This run uses the IHP SG13G2 PDK with a modified .lib file. The gates' delay, capacitance and power values were changed, so the results differ from those of the original IHP SG13G2. The other PDK files (.lef, .gds, wire RC) are unchanged.

[src/rtl/alu_flags_if.sv]
// Issue/result bundle between the operand read ports and write-back for alu_flags_unit.
interface alu_flags_if #(
    parameter int WIDTH = 8
);
    logic             in_valid;
    logic             in_ready;
    logic [2:0]       op;
    logic [WIDTH-1:0] a;
    logic [WIDTH-1:0] b;
    logic             result_valid;
    logic [WIDTH-1:0] result;
    logic [WIDTH-1:0] result_hi;
    logic             flag_z;
    logic             flag_c;
    logic             flag_n;
    logic             flag_v;

    modport master (
        output in_valid, op, a, b,
        input  in_ready, result_valid, result, result_hi,
        input  flag_z, flag_c, flag_n, flag_v
    );

    modport slave (
        input  in_valid, op, a, b,
        output in_ready, result_valid, result, result_hi,
        output flag_z, flag_c, flag_n, flag_v
    );
endinterface

[src/rtl/alu_flags_unit.sv]
// Registered WIDTH-bit ALU with persistent Z/C/N/V flags, ADC/SBC carry chaining
// and a one-bit-per-cycle shift-add unsigned multiplier.
module alu_flags_unit #(
    parameter int WIDTH = 8
) (
    input logic        clk,
    input logic        rst_n,
    alu_flags_if.slave bus
);
    localparam int CW = (WIDTH > 1) ? $clog2(WIDTH) : 1;

    localparam logic [2:0] OP_ADD = 3'b000;
    localparam logic [2:0] OP_SUB = 3'b001;
    localparam logic [2:0] OP_ADC = 3'b010;
    localparam logic [2:0] OP_SBC = 3'b011;
    localparam logic [2:0] OP_AND = 3'b100;
    localparam logic [2:0] OP_OR  = 3'b101;
    localparam logic [2:0] OP_XOR = 3'b110;
    localparam logic [2:0] OP_MUL = 3'b111;

    typedef enum logic [1:0] {IDLE, MUL, DONE} state_t;

    state_t             state, state_nxt;
    logic               ready;
    logic               accept;
    logic               last_iter;
    logic [CW-1:0]      iter;
    logic [2*WIDTH-1:0] acc;
    logic [2*WIDTH-1:0] mcand;
    logic [WIDTH-1:0]   mplier;

    logic               rv_q;
    logic [WIDTH-1:0]   res_q, res_hi_q;
    logic               z_q, c_q, n_q, v_q;

    logic [WIDTH:0]     ext;
    logic               cin;
    logic               alu_c, alu_v;

    assign accept    = bus.in_valid && ready;
    assign last_iter = (iter == CW'(WIDTH - 1));

    always_ff @(posedge clk or negedge rst_n) begin
        if (!rst_n) state <= IDLE;
        else        state <= state_nxt;
    end

    always_comb begin
        state_nxt = state;
        case (state)
            IDLE:    if (accept && bus.op == OP_MUL) state_nxt = MUL;
            MUL:     if (last_iter) state_nxt = DONE;
            DONE:    state_nxt = IDLE;
            default: state_nxt = IDLE;
        endcase
    end

    always_comb begin
        ready = (state == IDLE);
    end

    // Carry-in comes straight from the flag register, so an op completing on the
    // same edge is already visible to the next ADC/SBC without a bypass path.
    always_comb begin
        cin   = bus.op[1] & c_q;
        ext   = '0;
        alu_c = 1'b0;
        alu_v = 1'b0;
        case (bus.op)
            OP_ADD, OP_ADC: begin
                ext   = {1'b0, bus.a} + {1'b0, bus.b} + {{WIDTH{1'b0}}, cin};
                alu_c = ext[WIDTH];
                alu_v = (bus.a[WIDTH-1] == bus.b[WIDTH-1]) && (ext[WIDTH-1] != bus.a[WIDTH-1]);
            end
            OP_SUB, OP_SBC: begin
                ext   = {1'b0, bus.a} - {1'b0, bus.b} - {{WIDTH{1'b0}}, cin};
                alu_c = ext[WIDTH];
                alu_v = (bus.a[WIDTH-1] != bus.b[WIDTH-1]) && (ext[WIDTH-1] != bus.a[WIDTH-1]);
            end
            OP_AND:  ext = {1'b0, bus.a & bus.b};
            OP_OR:   ext = {1'b0, bus.a | bus.b};
            OP_XOR:  ext = {1'b0, bus.a ^ bus.b};
            default: ext = '0;
        endcase
    end

    always_ff @(posedge clk or negedge rst_n) begin
        if (!rst_n) begin
            rv_q     <= 1'b0;
            res_q    <= '0;
            res_hi_q <= '0;
            z_q      <= 1'b0;
            c_q      <= 1'b0;
            n_q      <= 1'b0;
            v_q      <= 1'b0;
            iter     <= '0;
            acc      <= '0;
            mcand    <= '0;
            mplier   <= '0;
        end else begin
            rv_q <= 1'b0;
            case (state)
                IDLE: if (accept) begin
                    if (bus.op == OP_MUL) begin
                        mcand  <= {{WIDTH{1'b0}}, bus.a};
                        mplier <= bus.b;
                        acc    <= '0;
                        iter   <= '0;
                    end else begin
                        rv_q     <= 1'b1;
                        res_q    <= ext[WIDTH-1:0];
                        res_hi_q <= '0;
                        z_q      <= (ext[WIDTH-1:0] == '0);
                        c_q      <= alu_c;
                        n_q      <= ext[WIDTH-1];
                        v_q      <= alu_v;
                    end
                end
                MUL: begin
                    if (mplier[0]) acc <= acc + mcand;
                    mcand  <= mcand << 1;
                    mplier <= mplier >> 1;
                    iter   <= iter + CW'(1);
                end
                DONE: begin
                    rv_q     <= 1'b1;
                    res_q    <= acc[WIDTH-1:0];
                    res_hi_q <= acc[2*WIDTH-1:WIDTH];
                    z_q      <= (acc == '0);
                    c_q      <= |acc[2*WIDTH-1:WIDTH];
                    n_q      <= acc[2*WIDTH-1];
                    v_q      <= 1'b0;
                end
                default: ;
            endcase
        end
    end

    assign bus.in_ready     = ready;
    assign bus.result_valid = rv_q;
    assign bus.result       = res_q;
    assign bus.result_hi    = res_hi_q;
    assign bus.flag_z       = z_q;
    assign bus.flag_c       = c_q;
    assign bus.flag_n       = n_q;
    assign bus.flag_v       = v_q;
endmodule
[src/flat_wrapper.sv]
// flat-port wrapper written by rule: the top's interface ports become plain ports
module alu_flags_unit_flat 
#(
    parameter int WIDTH = 8
)
  (clk, rst_n, bus_in_valid, bus_op, bus_a, bus_b, bus_in_ready, bus_result_valid, bus_result, bus_result_hi, bus_flag_z, bus_flag_c, bus_flag_n, bus_flag_v);
  alu_flags_if #(.WIDTH(WIDTH)) bus_i ();
  input logic clk;
  input logic rst_n;
  input wire logic [$bits(bus_i.in_valid)-1:0] bus_in_valid;
  input wire logic [$bits(bus_i.op)-1:0] bus_op;
  input wire logic [$bits(bus_i.a)-1:0] bus_a;
  input wire logic [$bits(bus_i.b)-1:0] bus_b;
  output wire logic [$bits(bus_i.in_ready)-1:0] bus_in_ready;
  output wire logic [$bits(bus_i.result_valid)-1:0] bus_result_valid;
  output wire logic [$bits(bus_i.result)-1:0] bus_result;
  output wire logic [$bits(bus_i.result_hi)-1:0] bus_result_hi;
  output wire logic [$bits(bus_i.flag_z)-1:0] bus_flag_z;
  output wire logic [$bits(bus_i.flag_c)-1:0] bus_flag_c;
  output wire logic [$bits(bus_i.flag_n)-1:0] bus_flag_n;
  output wire logic [$bits(bus_i.flag_v)-1:0] bus_flag_v;
  assign bus_i.in_valid = bus_in_valid;
  assign bus_i.op = bus_op;
  assign bus_i.a = bus_a;
  assign bus_i.b = bus_b;
  assign bus_in_ready = bus_i.in_ready;
  assign bus_result_valid = bus_i.result_valid;
  assign bus_result = bus_i.result;
  assign bus_result_hi = bus_i.result_hi;
  assign bus_flag_z = bus_i.flag_z;
  assign bus_flag_c = bus_i.flag_c;
  assign bus_flag_n = bus_i.flag_n;
  assign bus_flag_v = bus_i.flag_v;
  alu_flags_unit #(.WIDTH(WIDTH)) u_core (.clk(clk), .rst_n(rst_n), .bus(bus_i));
endmodule
[config.mk]
export PLATFORM = ihp-sg13g2
export DESIGN_NAME = alu_flags_unit_flat
export DESIGN_NICKNAME = d
export VERILOG_FILES = /design/src/rtl/alu_flags_if.sv /design/src/rtl/alu_flags_unit.sv /design/src/flat_wrapper.sv
export SDC_FILE = /design/constraint.sdc
export NUM_CORES = 1
export LEC_CHECK = 0
export BUFFER_PORTS_ARGS = -buffer_cell sg13g2_buf_1
export CORE_ASPECT_RATIO = 0.9
export CORE_MARGIN = 20
export CORE_UTILIZATION = 28
export DETAILED_ROUTE_END_ITERATION = 12
export LIB_FILES = /design/modified/sg13g2_stdcell_typ_1p20V_25C.lib
export PLACE_DENSITY_LB_ADDON = 0.15
export SYNTH_ARGS = -nofsm -noshare
export SYNTH_HDL_FRONTEND = slang
export SYNTH_SLANG_ARGS = --single-unit
[constraint.sdc]
create_clock -name clk -period 6.7 [get_ports clk]
set_input_delay 0.335 -clock clk [delete_from_list [all_inputs] [get_ports clk]]
set_output_delay 0.335 -clock clk [all_outputs]
set_load 0.005 [all_outputs]
[ihp-sg13g2_excerpts/config.mk]
# Some lines of ihp-sg13g2/config.mk
# The design's config.mk overrides what is set with ?=.
export DONT_USE_CELLS += \
sg13g2_lgcp_1 \
sg13g2_sighold \
sg13g2_slgcp_1 \
sg13g2_dfrbp_2
export CORE_MARGIN ?= 17.5
export PLACE_DENSITY ?= 0.65
export MIN_ROUTING_LAYER    ?= Metal2
export MAX_ROUTING_LAYER    ?= Metal5
[ihp-sg13g2_excerpts/tech.lef]
# Some lines of ihp-sg13g2/lef/sg13g2_tech.lef
LAYER Metal2
  TYPE ROUTING ;
  DIRECTION VERTICAL ;
  PITCH 0.48 ;
  WIDTH 0.20 ;
END Metal2
LAYER Metal3
  TYPE ROUTING ;
  DIRECTION HORIZONTAL ;
  PITCH 0.42 ;
  WIDTH 0.20 ;
END Metal3
LAYER Metal4
  TYPE ROUTING ;
  DIRECTION VERTICAL ;
  PITCH 0.48 ;
  WIDTH 0.20 ;
END Metal4
LAYER Metal5
  TYPE ROUTING ;
  DIRECTION HORIZONTAL ;
  PITCH 0.42 ;
  WIDTH 0.20 ;
END Metal5
# Some lines of ihp-sg13g2/lef/sg13g2_stdcell.lef
SITE CoreSite
  CLASS CORE ;
  SIZE 0.48 BY 3.78 ;
END CoreSite
[ihp-sg13g2_excerpts/setRC.tcl]
# Some lines of ihp-sg13g2/setRC.tcl
# kohm/um and pF/um, for estimates until the routed wires are extracted.
set_layer_rc -layer Metal2 -resistance 2.53519E-03 -capacitance 1.69121E-04
set_layer_rc -layer Metal3 -resistance 1.54329E-03 -capacitance 1.82832E-04
set_layer_rc -layer Metal4 -resistance 6.31424E-04 -capacitance 1.66454E-04
set_layer_rc -layer Metal5 -resistance 6.84051E-04 -capacitance 8.57431E-05
set_wire_rc -signal -resistance 2.07259E-03 -capacitance 1.73072E-04
set_wire_rc -clock -resistance 2.48603E-03 -capacitance 1.44812E-04
[ihp-sg13g2_excerpts/modified/cells.lib]
/* Modified .lib (not the original IHP SG13G2 values) */
/* Excerpt of the modified library that the flow read. It holds, for a selection of cell families,
   the type with the most instances after synthesis. Some cells of the worst setup path after
   synthesis are included. Some of that path's arcs have their delay table, with only the index
   points near the path's slews and loads. Where several tables fit an arc's edges, the slowest sets
   its delay; tables that set no delay on this path are left out. Further tables are examples, with
   their first few index points only. Everything else is left out. */
/* /design/modified/sg13g2_stdcell_typ_1p20V_25C.lib (modified) */
library (sg13g2_stdcell_typ_1p20V_25C) {
  delay_model : table_lookup;
  capacitive_load_unit (1,pf);
  leakage_power_unit : "1pW";
  time_unit : "1ns";
  voltage_unit : "1V";
  input_threshold_pct_fall : 50;
  input_threshold_pct_rise : 50;
  nom_voltage : 1.2;
  output_threshold_pct_fall : 50;
  output_threshold_pct_rise : 50;
  slew_lower_threshold_pct_fall : 20;
  slew_lower_threshold_pct_rise : 20;
  slew_upper_threshold_pct_fall : 80;
  slew_upper_threshold_pct_rise : 80;
  power_lut_template (POWER_7x7ds1) {
    variable_1 : input_transition_time;
    variable_2 : total_output_net_capacitance;
  }
  lu_table_template (TIMING_DELAY_7x7ds1) {
    variable_1 : input_net_transition;
    variable_2 : total_output_net_capacitance;
  }
  power_lut_template (passive_POWER_7x1ds1) {
    variable_1 : input_transition_time;
  }
  cell (sg13g2_a21oi_1) {
    area : 9.072;
    cell_leakage_power : 163.702;
    pin (Y) {
      direction : "output";
      function : "!((A1*A2)+B1)";
      max_capacitance : 0.3;
      internal_power () {
        related_pin : "B1";
        rise_power (POWER_7x7ds1) {
          index_1 ("0.0186, 0.0966");
          index_2 ("0.001, 0.0234, 0.039");
          values ( \
            "0.0029985, 0.00359676, 0.00354158", \
            "0.00291902, 0.00326401, 0.00332823" \
          );
        }
      }
    }
    pin (A1) {
      direction : "input";
      capacitance : 0.00283308;
    }
    pin (A2) {
      direction : "input";
      capacitance : 0.00286652;
    }
    pin (B1) {
      direction : "input";
      capacitance : 0.00270559;
    }
  }
  cell (sg13g2_a221oi_1) {
    area : 14.5152;
    pin (Y) {
      direction : "output";
      function : "!((A1*A2)+(B1*B2)+C1)";
      max_capacitance : 0.3;
      timing () {
        related_pin : "B1";
        timing_sense : negative_unate;
        timing_type : combinational;
        when : "(A1 * !A2 * B2 * !C1)";
        cell_fall (TIMING_DELAY_7x7ds1) {
          index_1 ("0.0186, 0.0966");
          index_2 ("0.001, 0.0234");
          values ( \
            "0.0466127, 0.143354", \
            "0.0787799, 0.186524" \
          );
        }
      }
      timing () {
        related_pin : "B2";
        timing_sense : negative_unate;
        timing_type : combinational;
        when : "(A1 * !A2 * B1 * !C1)";
        cell_rise (TIMING_DELAY_7x7ds1) {
          index_1 ("0.0186, 0.0966");
          index_2 ("0.001, 0.0234");
          values ( \
            "0.109483, 0.313038", \
            "0.138992, 0.344342" \
          );
        }
      }
    }
    pin (A1) {
      direction : "input";
      capacitance : 0.00278856;
    }
    pin (A2) {
      direction : "input";
      capacitance : 0.00282232;
    }
    pin (B1) {
      direction : "input";
      capacitance : 0.00274906;
    }
    pin (B2) {
      direction : "input";
      capacitance : 0.00283935;
    }
    pin (C1) {
      direction : "input";
      capacitance : 0.00268455;
    }
  }
  cell (sg13g2_and2_1) {
    area : 9.072;
    cell_leakage_power : 156.875;
    pin (X) {
      direction : "output";
      function : "(A*B)";
      max_capacitance : 0.3;
      timing () {
        related_pin : "A";
        timing_sense : positive_unate;
        timing_type : combinational;
        cell_rise (TIMING_DELAY_7x7ds1) {
          index_1 ("0.0186, 0.0966");
          index_2 ("0.001, 0.0234, 0.039");
          values ( \
            "0.0590048, 0.120223, 0.159119", \
            "0.0876536, 0.149738, 0.188566" \
          );
        }
      }
    }
    pin (A) {
      direction : "input";
      capacitance : 0.0022883;
    }
    pin (B) {
      direction : "input";
      capacitance : 0.00228251;
    }
  }
  cell (sg13g2_buf_1) {
    area : 7.2576;
    cell_leakage_power : 151.134;
    pin (X) {
      direction : "output";
      function : "A";
      max_capacitance : 0.3;
    }
    pin (A) {
      direction : "input";
      capacitance : 0.00210495;
    }
  }
  cell (sg13g2_buf_8) {
    area : 23.5872;
    pin (X) {
      direction : "output";
      function : "A";
      max_capacitance : 2.4;
      timing () {
        related_pin : "A";
        timing_sense : positive_unate;
        timing_type : combinational;
        cell_rise (TIMING_DELAY_7x7ds1) {
          index_1 ("0.0186, 0.0966");
          index_2 ("0.001, 0.1872");
          values ( \
            "0.0709554, 0.163463", \
            "0.118972, 0.212973" \
          );
        }
      }
    }
    pin (A) {
      direction : "input";
      capacitance : 0.00796618;
    }
  }
  cell (sg13g2_dfrbpq_1) {
    area : 48.9888;
    cell_leakage_power : 842.351;
    pin (Q) {
      direction : "output";
      function : "IQ";
      max_capacitance : 0.3;
      timing () {
        related_pin : "CLK";
        timing_sense : non_unate;
        timing_type : rising_edge;
        cell_rise (TIMING_DELAY_7x7ds1) {
          index_1 ("0.0186, 0.0966, 0.174");
          index_2 ("0.001, 0.0234");
          values ( \
            "0.243847, 0.345627", \
            "0.302457, 0.405135", \
            "0.342501, 0.44499" \
          );
        }
      }
    }
    pin (CLK) {
      direction : "input";
      capacitance : 0.00315744;
      internal_power () {
        rise_power (passive_POWER_7x1ds1) {
          index_1 ("0.0186, 0.0966");
          values ( \
            "0.0110468, 0.0106605" \
          );
        }
      }
    }
    pin (D) {
      direction : "input";
      capacitance : 0.00161837;
    }
    pin (RESET_B) {
      direction : "input";
      capacitance : 0.00579879;
    }
    ff (IQ,IQN) {
      clear : "RESET_B'";
      clocked_on : "CLK";
      next_state : "D";
    }
  }
  cell (sg13g2_inv_1) {
    area : 5.4432;
    cell_leakage_power : 126.636;
    pin (Y) {
      direction : "output";
      function : "!(A)";
      max_capacitance : 0.3;
      timing () {
        related_pin : "A";
        timing_sense : negative_unate;
        timing_type : combinational;
        cell_rise (TIMING_DELAY_7x7ds1) {
          index_1 ("0.0186, 0.0966, 0.174");
          index_2 ("0.001, 0.0234, 0.039");
          values ( \
            "0.0255002, 0.105272, 0.15889", \
            "0.0493934, 0.15795, 0.213704", \
            "0.0613295, 0.199677, 0.261934" \
          );
        }
      }
    }
    pin (A) {
      direction : "input";
      capacitance : 0.00324022;
    }
  }
  cell (sg13g2_mux2_1) {
    area : 18.144;
    cell_leakage_power : 266.046;
    pin (X) {
      direction : "output";
      function : "(!S*A0)+(S*A1)";
      max_capacitance : 0.3;
      timing () {
        related_pin : "A0";
        timing_sense : positive_unate;
        timing_type : combinational;
        cell_rise (TIMING_DELAY_7x7ds1) {
          index_1 ("0.0186, 0.0966");
          index_2 ("0.001, 0.0234, 0.039");
          values ( \
            "0.123642, 0.234164, 0.303634", \
            "0.179222, 0.290264, 0.359885" \
          );
        }
      }
    }
    pin (A0) {
      direction : "input";
      capacitance : 0.0025303;
    }
    pin (A1) {
      direction : "input";
      capacitance : 0.002625;
    }
    pin (S) {
      direction : "input";
      capacitance : 0.00459578;
    }
  }
  cell (sg13g2_nand2_1) {
    area : 7.2576;
    cell_leakage_power : 154.367;
    pin (Y) {
      direction : "output";
      function : "!(A*B)";
      max_capacitance : 0.3;
      timing () {
        related_pin : "A";
        timing_sense : negative_unate;
        timing_type : combinational;
        cell_rise (TIMING_DELAY_7x7ds1) {
          index_1 ("0.0186, 0.0966, 0.174");
          index_2 ("0.001, 0.0234");
          values ( \
            "0.0324867, 0.12421", \
            "0.062499, 0.185204", \
            "0.0774764, 0.23353" \
          );
        }
      }
    }
    pin (A) {
      direction : "input";
      capacitance : 0.00320338;
    }
    pin (B) {
      direction : "input";
      capacitance : 0.00330571;
    }
  }
  cell (sg13g2_nor2_1) {
    area : 7.2576;
    cell_leakage_power : 79.6066;
    pin (Y) {
      direction : "output";
      function : "!(A+B)";
      max_capacitance : 0.3;
    }
    pin (A) {
      direction : "input";
      capacitance : 0.00258458;
    }
    pin (B) {
      direction : "input";
      capacitance : 0.0024812;
    }
  }
  cell (sg13g2_nor2b_1) {
    area : 9.072;
    pin (Y) {
      direction : "output";
      function : "!(A+!B_N)";
      max_capacitance : 0.3;
      timing () {
        related_pin : "B_N";
        timing_sense : positive_unate;
        timing_type : combinational;
        cell_rise (TIMING_DELAY_7x7ds1) {
          index_1 ("0.0186, 0.0966");
          index_2 ("0.001, 0.0234");
          values ( \
            "0.0783608, 0.221487", \
            "0.114918, 0.258314" \
          );
        }
      }
    }
    pin (A) {
      direction : "input";
      capacitance : 0.00248496;
    }
    pin (B_N) {
      direction : "input";
      capacitance : 0.00192604;
    }
  }
  cell (sg13g2_o21ai_1) {
    area : 9.072;
    cell_leakage_power : 267.21;
    pin (Y) {
      direction : "output";
      function : "!((A1+A2)*B1)";
      max_capacitance : 0.3;
      timing () {
        related_pin : "A1";
        timing_sense : negative_unate;
        timing_type : combinational;
        cell_rise (TIMING_DELAY_7x7ds1) {
          index_1 ("0.0186, 0.0966");
          index_2 ("0.001, 0.0234");
          values ( \
            "0.070852, 0.237045", \
            "0.101069, 0.271394" \
          );
        }
      }
      internal_power () {
        related_pin : "B1";
        rise_power (POWER_7x7ds1) {
          index_1 ("0.0186, 0.0966, 0.174");
          index_2 ("0.001, 0.0234");
          values ( \
            "0.00139817, 0.00182217", \
            "0.00127155, 0.00162731", \
            "0.00139397, 0.00150788" \
          );
        }
      }
    }
    pin (A1) {
      direction : "input";
      capacitance : 0.00310183;
    }
    pin (A2) {
      direction : "input";
      capacitance : 0.00307335;
    }
    pin (B1) {
      direction : "input";
      capacitance : 0.00295286;
    }
  }
  cell (sg13g2_or2_1) {
    area : 9.072;
    cell_leakage_power : 162.002;
    pin (X) {
      direction : "output";
      function : "(A+B)";
      max_capacitance : 0.3;
    }
    pin (A) {
      direction : "input";
      capacitance : 0.002765;
    }
    pin (B) {
      direction : "input";
      capacitance : 0.00257277;
    }
  }
  cell (sg13g2_or4_1) {
    area : 14.5152;
    pin (X) {
      direction : "output";
      function : "(A+B+C+D)";
      max_capacitance : 0.3;
      timing () {
        related_pin : "C";
        timing_sense : positive_unate;
        timing_type : combinational;
        cell_fall (TIMING_DELAY_7x7ds1) {
          index_1 ("0.0186, 0.0966, 0.174");
          index_2 ("0.001, 0.0234, 0.039");
          values ( \
            "0.251019, 0.381844, 0.444955", \
            "0.289716, 0.421506, 0.48436", \
            "0.321979, 0.455058, 0.517989" \
          );
        }
      }
    }
    pin (A) {
      direction : "input";
      capacitance : 0.00289839;
    }
    pin (B) {
      direction : "input";
      capacitance : 0.00279681;
    }
    pin (C) {
      direction : "input";
      capacitance : 0.00276012;
    }
    pin (D) {
      direction : "input";
      capacitance : 0.00266816;
    }
  }
  cell (sg13g2_xnor2_1) {
    area : 14.5152;
    cell_leakage_power : 288.255;
    pin (Y) {
      direction : "output";
      function : "!(A^B)";
      max_capacitance : 0.3;
      timing () {
        related_pin : "B";
        timing_sense : positive_unate;
        timing_type : combinational;
        when : "A";
        cell_rise (TIMING_DELAY_7x7ds1) {
          index_1 ("0.0186, 0.0966, 0.174, 0.3294");
          index_2 ("0.001, 0.0234, 0.039");
          values ( \
            "0.108915, 0.215834, 0.284326", \
            "0.16053, 0.269859, 0.338989", \
            "0.194686, 0.305446, 0.374907", \
            "0.242933, 0.357688, 0.426814" \
          );
        }
      }
    }
    pin (A) {
      direction : "input";
      capacitance : 0.00719589;
    }
    pin (B) {
      direction : "input";
      capacitance : 0.00651304;
    }
  }
}
(results with the modified .lib)
* After elaboration in Yosys (flattened, before gate mapping)
Index checks and enable logic that the tools add are counted.
** Operators by class
- Add/sub/neg operators :: 6
- Equal/unequal tests :: 20
- Muxes and demuxes :: 40
- Bitwise logic cells :: 4
- Reductions and logical operators :: 17
** Operators by type and width (number)
- two-way mux 16 bit :: 5
- one-hot mux 16 bit (2 select lines) :: 2
- two-way mux 8 bit :: 6
- one-hot mux 8 bit (2 select lines) :: 3
- one-hot mux 8 bit (5 select lines) :: 1
- adder 16 bit :: 1
- zero test 16 bit :: 1
- == test 3 bit, second input constant :: 5
- one-hot mux 1 bit (2 select lines) :: 7
- two-way mux 1 bit :: 10
- adder 8 x 8 -> 9 bit :: 1
- adder 9 x 1 -> 9 bit :: 1
- subtractor 8 x 8 -> 9 bit :: 1
- subtractor 9 x 1 -> 9 bit :: 1
- bitwise AND 8 bit :: 1
- zero test 8 bit :: 1
- != test 2 bit, second input constant :: 4
- bitwise OR 8 bit :: 1
- OR reduction 8 bit :: 1
- XOR 8 bit :: 1
- == test 3 x 2 -> 1 bit, second input constant :: 2
- two-way mux 3 bit :: 2
- one-hot mux 3 bit (2 select lines) :: 1
- AND reduction 3 bit :: 2
- other kinds (17) :: 26
** Word-level totals
- Register bits after elaboration :: 66
- Input bits :: 22
- Output and inout port bits :: 22
- Logic and storage cells :: 99

* Depth between registers and ports, before layout
- Depth after elaboration :: 8
- Depth in mapped cells :: 13
- Gate-level depth less buffers :: 10

* Worst setup path after synthesis
Ideal clock, no wire load.
- Path type :: in2reg
- Start point :: in bus_a[1]
- End point :: reg u_core.z_q, in the netlist u_core.bus.flag_z
- Library setup time :: 0.183 ns
- Arrival :: 2.024 ns
- Required time :: 6.517 ns
- Slack :: 4.493 ns
- Stages on the path :: 12
- Buffers on the path :: 2
- Path through :: buf_8 nor2b_1 a21oi_1 a221oi_1 buf_4 mux2_1 xnor2_1 a21o_1 a221oi_1 or4_1 nor4_1 a21o_1
** Between the ends
- Word-level cells in the longest chain between the ends :: 7
- Elaborated cells on any way between the ends :: 12
- Those cells by class :: add/sub: 4; mux: 4; bitwise: 3; reduce/logical: 1
** Ends and longest elaborated chain
- from (decl) :: line flat_wrapper.sv:12 : input wire logic [$bits(bus_i.a)-1:0] bus_a;
- subtractor 8 x 8 -> 9 bit / adder 8 x 8 -> 9 bit (equally long branches) :: line alu_flags_unit.sv:76, alu_flags_unit.sv:71
- subtractor 9 x 1 -> 9 bit / adder 9 x 1 -> 9 bit (equally long branches) :: line alu_flags_unit.sv:76, alu_flags_unit.sv:71
- one-hot mux 8 bit (5 select lines) * :: line alu_flags_unit.sv:69 : case (bus.op)
- zero test 8 bit * :: line alu_flags_unit.sv:113 : z_q <= (ext[WIDTH-1:0] == '0);
- two-way mux 1 bit * :: line alu_flags_unit.sv:104 : if (bus.op == OP_MUL) begin
- two-way mux 1 bit * :: line alu_flags_unit.sv:103 : IDLE: if (accept) begin
- one-hot mux 1 bit (2 select lines) * :: line alu_flags_unit.sv:102 : case (state)
- to (signal assigned) :: line alu_flags_unit.sv:113
- to (signal assigned) :: line alu_flags_unit.sv:129 : z_q <= (acc == '0);
- to (decl) :: line alu_flags_unit.sv:34 : logic z_q, c_q, n_q, v_q;
Mark *: on every way between the ends. The rest lies on a longest branch, timed or not. The select of a mux whose other input is x is not followed.
A chain may end at the register's enable or synchronous reset.

* Worst setup path after layout
- Start point :: reg u_core.c_q, in the netlist u_core.bus.flag_c
- End point :: reg u_core.res_q[7], in the netlist u_core.bus.result[7]
** Between the ends
- Word-level cells in the longest chain between the ends :: 6
- Elaborated cells on any way between the ends :: 7
- Those cells by class :: add/sub: 2; mux: 4; bitwise: 1
** Ends and longest elaborated chain
- from (decl) :: line alu_flags_unit.sv:34
- from (signal assigned) :: line alu_flags_unit.sv:114 : c_q <= alu_c;
- from (signal assigned) :: line alu_flags_unit.sv:130 : c_q <= |acc[2*WIDTH-1:WIDTH];
- bitwise AND 1 bit * :: line alu_flags_unit.sv:65 : cin = bus.op[1] & c_q;
- subtractor 9 x 1 -> 9 bit / adder 9 x 1 -> 9 bit (equally long branches) :: line alu_flags_unit.sv:76, alu_flags_unit.sv:71
- one-hot mux 8 bit (5 select lines) * :: line alu_flags_unit.sv:69
- two-way mux 8 bit * :: line alu_flags_unit.sv:104
- two-way mux 8 bit * :: line alu_flags_unit.sv:103
- one-hot mux 8 bit (2 select lines) * :: line alu_flags_unit.sv:102
- to (signal assigned) :: line alu_flags_unit.sv:111 : res_q <= ext[WIDTH-1:0];
- to (signal assigned) :: line alu_flags_unit.sv:127 : res_q <= acc[WIDTH-1:0];
- to (decl) :: line alu_flags_unit.sv:33 : logic [WIDTH-1:0] res_q, res_hi_q;
Marks and branches as above.

* Cells and area after synthesis, for the excerpt's cell types
** Cells by type
- o21ai_1 :: number 94, area of all instances 852.8 µm²
- nand2_1 :: number 68, area of all instances 493.5 µm²
- dfrbpq_1 :: number 66, area of all instances 3233.3 µm²
- a21oi_1 :: number 62, area of all instances 562.5 µm²
- buf_1 :: number 58, area of all instances 420.9 µm²
- nor2_1 :: number 56, area of all instances 406.4 µm²
- inv_1 :: number 40, area of all instances 217.7 µm²
- and2_1 :: number 25, area of all instances 226.8 µm²
- nor2b_1 :: number 24, area of all instances 217.7 µm²
- a221oi_1 :: number 17, area of all instances 246.8 µm²
- xnor2_1 :: number 15, area of all instances 217.7 µm²
- or2_1 :: number 11, area of all instances 99.8 µm²
- mux2_1 :: number 4, area of all instances 72.6 µm²
- buf_8 :: number 2, area of all instances 47.2 µm²
- or4_1 :: number 2, area of all instances 29.0 µm²
- types not in the excerpt (17) :: number 158, area of all instances 1746.2 µm²
- total :: number 702, area of all instances 9090.9 µm²

* Slew, load and delay along the worst setup path after synthesis
Ideal clock, no wire load.
** Start of the path
- Path type :: in2reg
- Arrival at the input port :: 0.3350 ns
** Arc by arc
- buf_8 :: arc A->X, edge in and out rise->rise, input slew 0.0000 ns, fanout 10, load 0.0300 pF, cell delay 0.0739 ns
- nor2b_1 :: arc B_N->Y, edge in and out rise->rise, input slew 0.0350 ns, fanout 2, load 0.0062 pF, cell delay 0.1190 ns
- a21oi_1 :: arc A2->Y, edge in and out rise->fall, input slew 0.0756 ns, fanout 1, load 0.0028 pF, cell delay 0.0742 ns
- a221oi_1 :: arc B2->Y, edge in and out fall->rise, input slew 0.0439 ns, fanout 1, load 0.0036 pF, cell delay 0.1427 ns
- buf_4 :: arc A->X, edge in and out rise->rise, input slew 0.1177 ns, fanout 5, load 0.0147 pF, cell delay 0.1677 ns
- mux2_1 :: arc A0->X, edge in and out rise->rise, input slew 0.0461 ns, fanout 3, load 0.0119 pF, cell delay 0.1973 ns
- xnor2_1 :: arc B->Y, edge in and out rise->rise, input slew 0.1056 ns, fanout 1, load 0.0027 pF, cell delay 0.1727 ns
- a21o_1 :: arc A2->X, edge in and out rise->rise, input slew 0.1069 ns, fanout 1, load 0.0027 pF, cell delay 0.1292 ns
- a221oi_1 :: arc B1->Y, edge in and out rise->fall, input slew 0.0313 ns, fanout 2, load 0.0055 pF, cell delay 0.0718 ns
- or4_1 :: arc C->X, edge in and out fall->fall, input slew 0.0932 ns, fanout 1, load 0.0023 pF, cell delay 0.2958 ns
- nor4_1 :: arc D->Y, edge in and out fall->rise, input slew 0.0606 ns, fanout 1, load 0.0027 pF, cell delay 0.1141 ns
- a21o_1 :: arc A2->X, edge in and out rise->rise, input slew 0.1231 ns, fanout 1, load 0.0016 pF, cell delay 0.1307 ns
** End of the path
- Arrival :: 2.0241 ns
- Required time :: 6.5169 ns
- Slack :: 4.4928 ns

(results with the modified .lib)
==> flow_summary.toml <==
[outcome]
outcome = "finished, violations left"
violations = "max-fanout violations"

[synth]
synth_cells = 702
synth_fp_nets = 724
yosysWarningCount = 1
synth-seq-cells = 66
synth-main-ff-cell = "dfrbpq_1"
synth.distinct_cells = 32
ys_seq_area_share_pct = 35.57
synth_area_um2 = 9092
syn_area_per_cell_um2 = 12.95

[global_routing]
grt_pass1_vias = 5017
grt_util_metal3_pct = 9.804
grt_pass1_wl_mm = 33.75
grt_use_metal2_pct = 14.63
grt_max_degree = 17
globalRoutemetal4Util_pct = 0.08021
grt_remaining_overflow = 0
grt_busiest_layer = "Metal2"
antenna_found_initial = 0
grt_usage_pct = 6.017

[timing]
fin_setup_tns_ps = 0
finClkSkew_ps = 7.483
finalCritPeriodShare_pct = 39.68
max_freq_mhz = 376.2
drv_slew = 0
layout_min_cycle_time_ps = 2658
rsz0062_at_grt = "no"
drv_fanout = 1
final-setup-viol-count = 0
tightest_slew_ps = 708.2
slew_headroom_pct = 71.76
hold_viol = 0

[detailed_routing]
wire_per_inst_um = 28.27
drt_iter0_drc = 300
ant_nets = 0
vias = 5045
drc = 0
drtPass1Iterations = 5
wirelength_mm = 21.71
via_per_inst = 6.569

[clock_tree]
clock_tree.root_cell = "buf_8"
cts_max_level = 4
cts_sinks = 66
cts_buffers = 17
cts_tree = "built"
cts-resized-gates = 0
cts.clk_slew.worst_paths_ps = 40
cts_setup_buffers = 0
cts_hold_buffers = 0
clk_path_buf_depth = 2
clock_latency_ps = 380

[placed_design]
dp_cells = 737
place.gp.congestion = 0.4662
port-buffer-count = 43
hpwl_mm = 17.26

[finish]
area_delta_synth_final_pct = 10.90
register_area_um2 = 3233
layout.nets = 778
final_cells = 768
drive_above_1_share_pct = 2.865
multi_input_area_um2 = 5080
fill_cells = 2159
n_antenna_cell = 0

[setup_path]
cp-start-kind = "register"
critical_path_class = "register to register"
critPathMaxFanout = 7
startpoint = "u_core.bus.flag_c$_DFFE_PN0P_"
end_kind = "register"
worstReg2RegStart = "u_core.bus.flag_c$_DFFE_PN0P_"
worst_ep_arrival_time_ps = 2820
path_buf_inv = 0
cp_cell_sequence = "nand2_2 > nor2_2 > a221oi_1 > a21o_1 > nor4_2 > nor4_2 > mux2_1 > a221oi_1 > nand3_1 > nand3_1"
worstPathRequired_ps = 6870
cp_top_family = "simple AND/OR/NAND/NOR gates"
cp_slowest_cell = "dfrbpq_1"
max_stage_delay_ps = 450

[hold_path]
hp-class = "input port to async pin"

[floorplanning]
core_area_um2 = 31530
num_rows = 44
initial_core_util_pct = 28.83
dieArea_um2 = 48510
ios = 44
die_x_um = 229.9
nWellTaps = 0
dieHeight_um = 211.0

[flow_run]
maxCapViolCount = 0

[power]
p_leak_uw = 2.194
p_per_area_nw_per_um2 = 180.0
ir_drop_v = 0.003634
flip-flops by register name, indices dropped and copies added, names as in the netlist:
signal,count
u_core.bus.flag_n,1
u_core.bus.result,8
u_core.bus.flag_c,1
u_core.bus.flag_v,1
u_core.state,2
u_core.mcand,16
u_core.bus.flag_z,1
u_core.mplier,8
u_core.iter,3
u_core.bus.result_valid,1
u_core.acc,16
u_core.bus.result_hi,8
cells in the mapped netlist (18+ instances only):
| library cell | instances | area [um2] |
|---|---|---|
| o21ai_1 | 94 | 852.8 |
| a21oi_1 | 62 | 562.5 |
| a21o_1 | 18 | 228.6 |
| buf_1 | 58 | 420.9 |
| nor3_1 | 21 | 190.5 |
| nand2b_1 | 18 | 163.3 |
| inv_1 | 40 | 217.7 |
| nor2_1 | 56 | 406.4 |
| nand3_1 | 29 | 263.1 |
| a22oi_1 | 27 | 292.9 |
| nand2_1 | 68 | 493.5 |
| dfrbpq_1 | 66 | 3233 |
| and2_1 | 25 | 226.8 |
| nor2b_1 | 24 | 217.7 |
routing by layer:
metal	wire [um]	share of wire, %
Metal5	0	0
Metal4	638	2.9
Metal3	10020	46
Metal2	11050	51
path summary, 6_finish.rpt:
kind	end	slack (ps)	cells after the start
max	u_core.bus.result[7]$_DFFE_PN0P_	4040	10
min	u_core.bus.result_hi[0]$_DFFE_PN0P_	290	1
max reg2reg	u_core.bus.result[7]$_DFFE_PN0P_	4040	10
min reg2reg	u_core.bus.flag_v$_DFFE_PN0P_	440	2
max in group asynchronous	u_core.acc[3]$_DFFE_PN0P_	5310	4
min in group clk	u_core.mplier[7]$_DFFE_PN0P_	310	3
final cells by class:
cell class,count,area share [%]
Clock buffer,17,7.432
Clock inverter,14,0.7558
Inverter,40,2.159
Multi-Input combinational cell,531,50.39
Sequential cell,66,32.07
Timing Repair Buffer,100,7.198
per-stage QoR:
step / setup WS (ps) / util [%] / instance area (um2) / total power, uW / hold slack [ps]
floorplan: 4493 / - / 9092 / 1225 / 390.9
global placement: 3938 / 29.36 / 9257 / 1396 / 415.6
detailed placement: 3863 / 29.36 / 9257 / 1401 / 414.8
CTS: 4048 / 31.97 / 10080 / 1831 / 272.2
global route: 3803 / 31.97 / 10080 / 1938 / 299.8
finish: 4042 / 31.97 / 10080 / 1815 / 289.7
cells in the final DEF, fill, tap and decap left out, types with 3 or more instances in the layout:
| cell | instances |
|---|---|
| nor3_1 | 21 |
| dfrbpq_1 | 66 |
| or3_1 | 8 |
| nand2_1 | 68 |
| nor2_1 | 56 |
| inv_1 | 54 |
| xor2_1 | 8 |
| o21ai_1 | 94 |
| nand2b_1 | 18 |
| and2_1 | 25 |
| nor4_1 | 8 |
| nand4_1 | 3 |
| a221oi_1 | 17 |
| nand3_1 | 29 |
| a21oi_1 | 62 |
| nand3b_1 | 5 |
| buf_16 | 16 |
| nor2b_1 | 24 |
| mux2_1 | 4 |
| xnor2_1 | 15 |
| and3_1 | 3 |
| a22oi_1 | 27 |
| or2_1 | 11 |
| buf_1 | 100 |
| a21o_1 | 18 |
kinds of logic after synthesis:
logic type,after synthesis,synth area share [%]
xor gates and xnor gates,23,3.672
and+or+nand+nor,286,27.38
AOI/OAI and AO/OA,218,24.02
muxes,4,0.7983
DFF,66,35.57
buffers and inverters,105,8.562
power breakdown:
part | internal [uW] | switching [uW]
clock network | 272 | 149
registers | 741 | 108
logic | 209 | 334
Note: power is estimated with default switching activity, not from simulation.
